$ cat src/rtl/pacman_mover.sv
// -----------------------------------------------------------------------------
// pacman_mover
//
// Moves Pac-Man one tile per accepted step tick. Each move asks an external
// maze lookup whether the target tile is a wall. The block first tries the
// player's pending direction. If that tile is a wall, it falls back to the
// current direction of travel. The y axis wraps around (the tunnel). An x
// target outside the maze counts as a wall without issuing a lookup. Touching
// the ghost latches a terminal CAUGHT state, which only reset clears.
//
// state    | meaning
// ---------+-----------------------------------------------------------------
// IDLE     | waiting for a step tick
// REQ_NEXT | looking up the tile in the pending (player-requested) direction
// REQ_CUR  | looking up the tile in the current direction of travel
// CAUGHT   | ghost collision seen; everything frozen until reset
//
// Ports
//   i_clk, i_rst_n           clock, synchronous active-low reset
//   i_step                   one-cycle move tick (ignored unless IDLE)
//   i_dir_valid, i_dir       direction strobe: 0 x-1, 1 x+1, 2 y-1, 3 y+1
//   o_tile_req, o_tile_x/y   maze lookup request and the tile being queried
//   i_tile_ack, i_tile_wall  lookup response; wall sampled only with ack
//   i_ghost_x/y              ghost tile position
//   o_pac_x/y                Pac-Man tile position
//   o_busy                   FSM not IDLE
//   o_caught                 sticky ghost-collision flag
//   o_timeout                one-cycle pulse when a lookup is abandoned
// -----------------------------------------------------------------------------
module pacman_mover #(
  parameter int ROW         = 36,
  parameter int COL         = 28,
  parameter int START_X     = 26,
  parameter int START_Y     = 13,
  parameter int ACK_TIMEOUT = 15
) (
  input  logic       i_clk,
  input  logic       i_rst_n,
  input  logic       i_step,
  input  logic       i_dir_valid,
  input  logic [1:0] i_dir,
  output logic       o_tile_req,
  output logic [5:0] o_tile_x,
  output logic [5:0] o_tile_y,
  input  logic       i_tile_ack,
  input  logic       i_tile_wall,
  input  logic [5:0] i_ghost_x,
  input  logic [5:0] i_ghost_y,
  output logic [5:0] o_pac_x,
  output logic [5:0] o_pac_y,
  output logic       o_busy,
  output logic       o_caught,
  output logic       o_timeout
);

  typedef enum logic [1:0] {
    S_IDLE     = 2'd0,
    S_REQ_NEXT = 2'd1,
    S_REQ_CUR  = 2'd2,
    S_CAUGHT   = 2'd3
  } state_e;

  typedef struct packed {
    logic       oob;
    logic [5:0] x;
    logic [5:0] y;
  } tgt_t;

  localparam logic [5:0] X_MAX   = 6'(ROW - 1);
  localparam logic [5:0] Y_MAX   = 6'(COL - 1);
  localparam logic [5:0] X_RST   = 6'(START_X);
  localparam logic [5:0] Y_RST   = 6'(START_Y);
  // Last wait cycle: with no ack here, the lookup is abandoned on this edge.
  localparam logic [3:0] TO_LAST = 4'(ACK_TIMEOUT - 1);

  state_e     state_q, state_d;
  logic [1:0] pend_dir_q, pend_dir_d;
  logic       pend_v_q, pend_v_d;
  logic [1:0] cur_dir_q, cur_dir_d;
  logic       cur_v_q, cur_v_d;
  logic       req_q, req_d;
  logic [5:0] tile_x_q, tile_x_d;
  logic [5:0] tile_y_q, tile_y_d;
  logic       oob_q, oob_d;
  logic [3:0] cnt_q, cnt_d;
  logic [5:0] pac_x_q, pac_x_d;
  logic [5:0] pac_y_q, pac_y_d;
  logic       caught_q, caught_d;
  logic       timeout_q, timeout_d;

  tgt_t pend_tgt;
  tgt_t cur_tgt;
  logic collision;

  // One tile away in direction dir. x is bounded (oob flags leaving the
  // maze); y wraps through the tunnel.
  function automatic tgt_t next_tile(input logic [1:0] dir,
                                     input logic [5:0] x,
                                     input logic [5:0] y);
    tgt_t t;
    t.oob = 1'b0;
    t.x   = x;
    t.y   = y;
    case (dir)
      2'd0: begin
        t.oob = (x == 6'd0);
        t.x   = x - 6'd1;
      end
      2'd1: begin
        t.oob = (x >= X_MAX);
        t.x   = x + 6'd1;
      end
      2'd2: t.y = (y == 6'd0) ? Y_MAX : y - 6'd1;
      2'd3: t.y = (y >= Y_MAX) ? 6'd0 : y + 6'd1;
      default: t.oob = 1'b1;
    endcase
    return t;
  endfunction

  assign pend_tgt  = next_tile(pend_dir_q, pac_x_q, pac_y_q);
  assign cur_tgt   = next_tile(cur_dir_q, pac_x_q, pac_y_q);
  assign collision = (pac_x_q == i_ghost_x) && (pac_y_q == i_ghost_y);

  always_ff @(posedge i_clk) begin
    if (!i_rst_n) begin
      state_q    <= S_IDLE;
      pend_dir_q <= 2'd0;
      pend_v_q   <= 1'b0;
      cur_dir_q  <= 2'd0;
      cur_v_q    <= 1'b0;
      req_q      <= 1'b0;
      tile_x_q   <= 6'd0;
      tile_y_q   <= 6'd0;
      oob_q      <= 1'b0;
      cnt_q      <= 4'd0;
      pac_x_q    <= X_RST;
      pac_y_q    <= Y_RST;
      caught_q   <= 1'b0;
      timeout_q  <= 1'b0;
    end else begin
      state_q    <= state_d;
      pend_dir_q <= pend_dir_d;
      pend_v_q   <= pend_v_d;
      cur_dir_q  <= cur_dir_d;
      cur_v_q    <= cur_v_d;
      req_q      <= req_d;
      tile_x_q   <= tile_x_d;
      tile_y_q   <= tile_y_d;
      oob_q      <= oob_d;
      cnt_q      <= cnt_d;
      pac_x_q    <= pac_x_d;
      pac_y_q    <= pac_y_d;
      caught_q   <= caught_d;
      timeout_q  <= timeout_d;
    end
  end

  always_comb begin
    state_d    = state_q;
    pend_dir_d = pend_dir_q;
    pend_v_d   = pend_v_q;
    cur_dir_d  = cur_dir_q;
    cur_v_d    = cur_v_q;
    req_d      = req_q;
    tile_x_d   = tile_x_q;
    tile_y_d   = tile_y_q;
    oob_d      = oob_q;
    cnt_d      = cnt_q;
    pac_x_d    = pac_x_q;
    pac_y_d    = pac_y_q;
    caught_d   = caught_q;
    timeout_d  = 1'b0;

    // A strobe always lands in the pending register. This also overrides the
    // pending clear on a committing ack below, so a strobe arriving with the
    // ack survives.
    if (state_q != S_CAUGHT && i_dir_valid) begin
      pend_dir_d = i_dir;
      pend_v_d   = 1'b1;
    end

    if (state_q != S_CAUGHT && collision) begin
      state_d  = S_CAUGHT;
      caught_d = 1'b1;
      req_d    = 1'b0;
    end else begin
      case (state_q)
        S_IDLE: begin
          if (i_step && pend_v_q) begin
            state_d  = S_REQ_NEXT;
            tile_x_d = pend_tgt.x;
            tile_y_d = pend_tgt.y;
            oob_d    = pend_tgt.oob;
            req_d    = !pend_tgt.oob;
            cnt_d    = 4'd0;
          end else if (i_step && cur_v_q) begin
            state_d  = S_REQ_CUR;
            tile_x_d = cur_tgt.x;
            tile_y_d = cur_tgt.y;
            oob_d    = cur_tgt.oob;
            req_d    = !cur_tgt.oob;
            cnt_d    = 4'd0;
          end
        end

        S_REQ_NEXT: begin
          // An out-of-maze target resolves as a wall in its entry cycle.
          if (oob_q || (i_tile_ack && i_tile_wall)) begin
            if (cur_v_q) begin
              state_d  = S_REQ_CUR;
              tile_x_d = cur_tgt.x;
              tile_y_d = cur_tgt.y;
              oob_d    = cur_tgt.oob;
              req_d    = !cur_tgt.oob;
              cnt_d    = 4'd0;
            end else begin
              state_d = S_IDLE;
              req_d   = 1'b0;
            end
          end else if (i_tile_ack) begin
            state_d   = S_IDLE;
            req_d     = 1'b0;
            pac_x_d   = tile_x_q;
            pac_y_d   = tile_y_q;
            cur_dir_d = pend_dir_q;
            cur_v_d   = 1'b1;
            if (!i_dir_valid) begin
              pend_v_d = 1'b0;
            end
          end else if (cnt_q == TO_LAST) begin
            state_d   = S_IDLE;
            req_d     = 1'b0;
            timeout_d = 1'b1;
          end else begin
            cnt_d = cnt_q + 4'd1;
          end
        end

        S_REQ_CUR: begin
          if (oob_q || (i_tile_ack && i_tile_wall)) begin
            state_d = S_IDLE;
            req_d   = 1'b0;
            cur_v_d = 1'b0;
          end else if (i_tile_ack) begin
            state_d = S_IDLE;
            req_d   = 1'b0;
            pac_x_d = tile_x_q;
            pac_y_d = tile_y_q;
          end else if (cnt_q == TO_LAST) begin
            state_d   = S_IDLE;
            req_d     = 1'b0;
            timeout_d = 1'b1;
          end else begin
            cnt_d = cnt_q + 4'd1;
          end
        end

        S_CAUGHT: begin
          req_d = 1'b0;
        end

        default: begin
          state_d = S_IDLE;
          req_d   = 1'b0;
        end
      endcase
    end
  end

  assign o_tile_req = req_q;
  assign o_tile_x   = tile_x_q;
  assign o_tile_y   = tile_y_q;
  assign o_pac_x    = pac_x_q;
  assign o_pac_y    = pac_y_q;
  assign o_busy     = (state_q != S_IDLE);
  assign o_caught   = caught_q;
  assign o_timeout  = timeout_q;

endmodule
$ cat config.mk
export PLATFORM = ihp-sg13g2
export DESIGN_NAME = pacman_mover
export DESIGN_NICKNAME = d
export VERILOG_FILES = /design/src/rtl/pacman_mover.sv
export SDC_FILE = /design/constraint.sdc
export NUM_CORES = 1
export LEC_CHECK = 0
export BUFFER_PORTS_ARGS = -buffer_cell sg13g2_buf_2
export CAP_MARGIN = 20
export CORE_MARGIN = 20
export CORE_UTILIZATION = 39
export CTS_CLUSTER_DIAMETER = 40
export DETAILED_ROUTE_END_ITERATION = 6
export PLACE_DENSITY = 0.69
export SETUP_SLACK_MARGIN = 0.15
export SLEW_MARGIN = 40
export SYNTH_ARGS = -nofsm -noshare
export SYNTH_HDL_FRONTEND = slang
export SYNTH_SLANG_ARGS = --single-unit
$ cat constraint.sdc
create_clock -name i_clk -period 1.5 [get_ports i_clk]
set_clock_uncertainty 0.1 [all_clocks]
set_input_delay 0 -clock i_clk [delete_from_list [all_inputs] [get_ports i_clk]]
set_output_delay 0 -clock i_clk [all_outputs]
set_load 0.02 [all_outputs]
### Word level (Yosys, flattened, before mapping)

Cells that the tools add are included.
Widths: inputs -> output; s select.

| word-level totals | value |
|---|---|
| memories | 0 |
| register bits | 40 |
| memory bits (writable) | 0 |
| input bits | 20 |
| memory bits (read-only) | 0 |
| latch bits | 0 |

| operators by class | value |
|---|---|
| multiply operators | 0 |
| divide/modulo/power cells | 0 |
| muxes and demuxes | 57 |
| shifts and indexed selects | 0 |
| add/subtract/negate cells | 5 |
| bitwise logic cells | 4 |
| equal/unequal tests | 22 |
| $lt $le $gt $ge | 2 |
| reduce and logical (&&, ||, !) cells | 28 |

Operators with widths:

| kind | number |
|---|---|
| $mux 6 | 10 |
| $pmux 6 s2 | 4 |
| $mux 4 | 7 |
| $pmux 7 s2 | 2 |
| $mux 1 | 21 |
| $mux 2 | 8 |
| $reduce_and 5->1 | 3 |
| $ne 2x2->1 const B | 7 |
| $add 6x1->6 const B | 2 |
| $eq 2x2->1 const B | 6 |
| $eq 6x6->1 | 2 |
| $logic_not 6->1 | 2 |
| $pmux 4 s3 | 1 |
| $sub 6x1->6 const B | 2 |
| $reduce_and 4->1 | 2 |
| $eq 2x1->1 const B | 3 |
| $ge 6x5->1 const B | 1 |
| $ge 6x6->1 const B | 1 |
| $logic_and 1x1->1 | 6 |
| $logic_not 2->1 | 3 |
| $ne 3x3->1 const B | 2 |
| $pmux 2 s3 | 1 |
| $reduce_bool 2->1 | 3 |
| $reduce_or 5->1 | 1 |
| other kinds (12) | 18 |

### Logic depth before layout (Yosys ltp)

| logic depth | value |
|---|---|
| word-level depth | 8 |
| gate-level depth with buffers | 9 |
| mapped depth without buffers | 6 |

### Worst setup path after synthesis

OpenSTA, ideal clock, no wires.

| path | value |
|---|---|
| path type | reg2reg |
| start point | register pac_y_q[1], in the netlist o_pac_y[1] |
| end point | register oob_q |
| clock period less this slack | 1.393 ns |
| arrival | 1.173 ns |
| required time | 1.279 ns |
| setup slack | 0.107 ns |
| buffers on the path | 3 |
| cell stages (with the launch flop) | 10 |
| cell sequence | dfrbpq_1 -> buf_16 -> xor2_1 -> nor4_2 -> nand4_1 -> and2_1 -> buf_8 -> buf_16 -> o21ai_1 -> nor2_1 |

| between the ends | value |
|---|---|
| longest elaborated chain between the ends | 5 |

RTL lines:

| element | RTL line | RTL |
|---|---|---|
| start, declared | 87 | `logic [5:0] pac_y_q, pac_y_d;` |
| start signal, assigned | 152 | `pac_y_q <= pac_y_d;` |
| $eq 6x6->1 | 122 | `assign collision = (pac_x_q == i_ghost_x) && (pac_y_q == i_ghost_y);` |
| $logic_and 1x1->1 | 122 |  |
| $logic_and 1x1->1 | 182 | `if (state_q != S_CAUGHT && collision) begin` |
| $not 1->1 (no source line) | n/a |  |
| $reduce_and 5->1 (no source line) | n/a |  |
| end signal, assigned | 149 | `oob_q <= oob_d;` |
| end, declared | 84 | `logic oob_q, oob_d;` |

No other way between the ends.
A chain may end at the register's enable or synchronous reset.

### Final worst setup path

| path | value |
|---|---|
| start point | register pac_y_q[3], in the netlist o_pac_y[3] |
| end point | register tile_y_q[3], in the netlist o_tile_y[3] |

| between the ends | value |
|---|---|
| longest elaborated chain between the ends | 6 |
| elaborated cells on any way between the ends | 18 |
| those cells by class | add/sub (2); order compare (1); eq/ne (1); mux (9); bitwise (1); reduce/logical (4) |

RTL lines:

| element | RTL line | RTL |
|---|---|---|
| $add 6x1->6 (tied with other cells) | 114 | `2'd3: t.y = (y >= Y_MAX) ? 6'd0 : y + 6'd1;` |
| $mux 6, on equally long branches | 114, 113 |  |
| $pmux 6 s2 | 104 | `case (dir)` |
| $mux 6, on equally long branches | 209, 196 |  |
| $mux 6, on equally long branches | 208, 189 |  |
| $pmux 6 s2 | 187 | `case (state_q)` |
| end signal, assigned | 148 | `tile_y_q <= tile_y_d;` |
| end, declared | 83 | `logic [5:0] tile_y_q, tile_y_d;` |

Several ways; a longest one is shown, not always the timed one. The select of a mux whose other input is x is not followed.

==> results.sh <==
export IMPL_outcome="complete, but fails checks"
export IMPL_violations="setup timing"
export IMPL_dpl_instance_area_sq_um=5880
export IMPL_r2r_start="o_pac_y[3]"
export IMPL_ys_warn_count=1
export IMPL_yosysMostFrequentCell="o21ai_1"
export IMPL_dieWidth_microns=155
export IMPL_tritoncts="built"
export IMPL_diodes=0
export IMPL_wl_metal4_microns=645
export IMPL_clk_insertion_delay_late_ns=0.23
export IMPL_startpoint="o_pac_y[3]"
export IMPL_synthesis_area_sq_um=5160
export IMPL_initial_core_util_pct=41.0
export IMPL_startpoint_type="flop"
export IMPL_port_buffers=47
export IMPL_path_clk_slew_ns=0.05
export IMPL_row_count=29
export IMPL_worstSetupPathType="flop to flop"
export IMPL_core_sq_um=12600
export IMPL_cts_buffers=9
export IMPL_stdcell_area_sq_um=6460
export IMPL_tightestPinTransition_ns=0.244
export IMPL_path_max_fanout=4
export IMPL_hold_path_startpoint="i_step"
export IMPL_clockBufferDepth=2
export IMPL_fin_tns_setup_ns=-0.00309
export IMPL_grt_pass1_vias=2928
export IMPL_htreeDepth=3
export IMPL_timing_final_crit_share_pct=100
export IMPL_synth_common_cells="o21ai_1, dfrbpq_1, a21oi_1"
export IMPL_avgSynthCellArea_sq_um=14.9
export IMPL_dr_wl_metal3_microns=4860
export IMPL_clock_sinks=40
export IMPL_max_cap_violations=0
export IMPL_routed_wl_microns=11600
export IMPL_cts_root_buf="buf_4"
export IMPL_hold_ws_ns=0.111
export IMPL_finalSetupViolCount=1
export IMPL_ys_flop_type="dfrbpq_1"
export IMPL_ys_seq_area_share_pct=38.0
export IMPL_arrival_ns=1.52
export IMPL_die_area_sq_um=24000
export IMPL_endpoint_kind="flop"
export IMPL_grt_antenna_before_repair=0
export IMPL_setup_ws_ns=-0.00309
export IMPL_vias=2873
export IMPL_num_fill_cells=743
export IMPL_ant_nets=0
export IMPL_leakagePower_nw=412
export IMPL_finalMaxSlewViolations=0
export IMPL_dp_hpwl_microns=9080
export IMPL_ios=48
export IMPL_ys_ff_latch=40
export IMPL_cp_required_ns=1.52
export IMPL_avgViaCountPerCell=5.72
export IMPL_synth_cell_types=37
export IMPL_synth_area_leaders="dfrbpq_1, o21ai_1, a21oi_1"
export IMPL_finalHoldViolCount=0
export IMPL_holdCritPathClass="input port to flop"
export IMPL_layout_drive_gt1_share_pct=21.3
export IMPL_layout_min_cycle_time_ns=1.50
export IMPL_num_nets_final=517
export IMPL_first_pass_iters=4
export IMPL_drv_fanout=0
export IMPL_die_y_microns=155
export IMPL_total_power_mw=2.27
export IMPL_wirelength_metal2_microns=6040
export IMPL_grt_max_degree=9
export IMPL_vdd_drop_max_uv=10200
export IMPL_netlist_area_leader_share_pct=38.0
export IMPL_drt_iter0_markers=186
export IMPL_taps=0
export IMPL_dpl_worst_slack_ns=-0.0542
export IMPL_area_growth_pct=25.2
export IMPL_postSynthCellCount=347
export IMPL_routedWlPerCell_microns=23.1
export IMPL_maxSlewHeadroom_pct=90.3
export IMPL_grt_pass1_wl_microns=18000
export IMPL_yosys_area_top_type="dfrbpq_1"
export IMPL_drc_errors=0
export IMPL_timing_fmax_ghz=0.665
export IMPL_rsz0062_at_grt="yes"
export IMPL_power_density_nw_per_um2=351
export IMPL_gp_congestion=0.511
export IMPL_gr_usage_all_layers_pct=6.60
export IMPL_gr_total_overflow=0
[per-layer routing]
| metal | part of all wire [%] | GRT usage (%) |
|---|---|---|
| Metal2 | 52 | 16.3 |
| Metal3 | 42 | 10.7 |
| Metal4 | 5.6 | 0.0385 |
| Metal5 | 0.51 | 0 |
[power breakdown]
group	switching (mW)	internal, mW	total, mW
Combinational	0.139	0.109	0.248
Sequential	0.0205	1.46	1.48
Clock	0.265	0.273	0.538
[cell families (layout without fill, tap and decap cells)]
| kind of cell | after synthesis | in the layout | synth area share (%) |
|---|---|---|---|
| AOI/OAI and AO/OA | 93 | 93 | 17.6 |
| xor gates and xnor gates | 20 | 20 | 5.62 |
| buffers and inverters | 35 | 151 | 9.81 |
| DFF | 40 | 40 | 38.0 |
| muxes | 5 | 5 | 2.14 |
| other | 1 | 40 | 0.141 |
| and+or+nand+nor | 153 | 153 | 26.7 |
[layout by cell type (no fill, tap or decap), types with 8 or more instances in the layout]
cell      Yosys  routed
nand2_1      29      28
inv_1        13      13
nand2b_1     10      10
nor2_1       27      20
tiehi         1      40
xor2_1       16      16
a21oi_1      30      22
buf_4         6      11
dfrbpq_1     40      35
buf_1         3      55
nand3_1      18      18
nor2b_1      11      11
a21oi_2       0       8
buf_2         1      59
nand4_1       8       8
and2_1       13      13
nor3_1       15      12
o21ai_1      47      47
[area by class of cell]
cell class                 instances  area [sq um]  share of cell area (%)
multi-input combinational        271          2780                    43.1
sequential                        40          1970                    30.5
timing repair buffer             122          1170                    18.1
tie                               40           290                    4.49
clock buffer                      16           181                    2.81
inverter                          13          70.8                    1.09
[flip-flops by register name (all words and copies together), names as in the netlist]
register / count
o_tile_y: 6
oob_q: 1
o_timeout: 1
o_caught: 1
o_pac_y: 6
pend_v_q: 1
cur_v_q: 1
o_tile_req: 1
cur_dir_q: 2
pend_dir_q: 2
state_q: 2
o_pac_x: 6
cnt_q: 4
o_tile_x: 6
[stage by stage]
stage | utilization [%] | instances
global route | 51.4 | 502
floorplan | - | 386
detailed placement | 46.7 | 462
finish | 51.4 | 502
CTS | 49.9 | 491
global placement | 46.7 | 462
[worst paths after layout]
kind	slack (ns)	endpoint	cells after the start
max	-0.003	o_tile_y[3]	12
min	0.11	o_tile_req	5
max reg2reg	-0.003	o_tile_y[3]	12
min reg2reg	0.21	o_caught	2
[worst max-delay path, cell delays in order (launching register included)]
cell and delay [ns]:
dfrbpq_2 0.21, buf_1 0.08, buf_1 0.06, buf_1 0.07, buf_1 0.08, buf_1 0.07, buf_1 0.08, buf_1 0.08
a21o_1 0.11, a221oi_1 0.08, o21ai_1 0.11, nand4_1 0.15, nor2b_1 0.11
[repair_timing]
action,in CTS,in global routing
hold endpoints to repair,10,0
endpoints found under the setup margin,36,35
pin swaps,12,4
gates resized for setup,12,21
hold buffers,7,0
setup buffers,6,11
No activity file was read; power rests on OpenSTA's default activity.
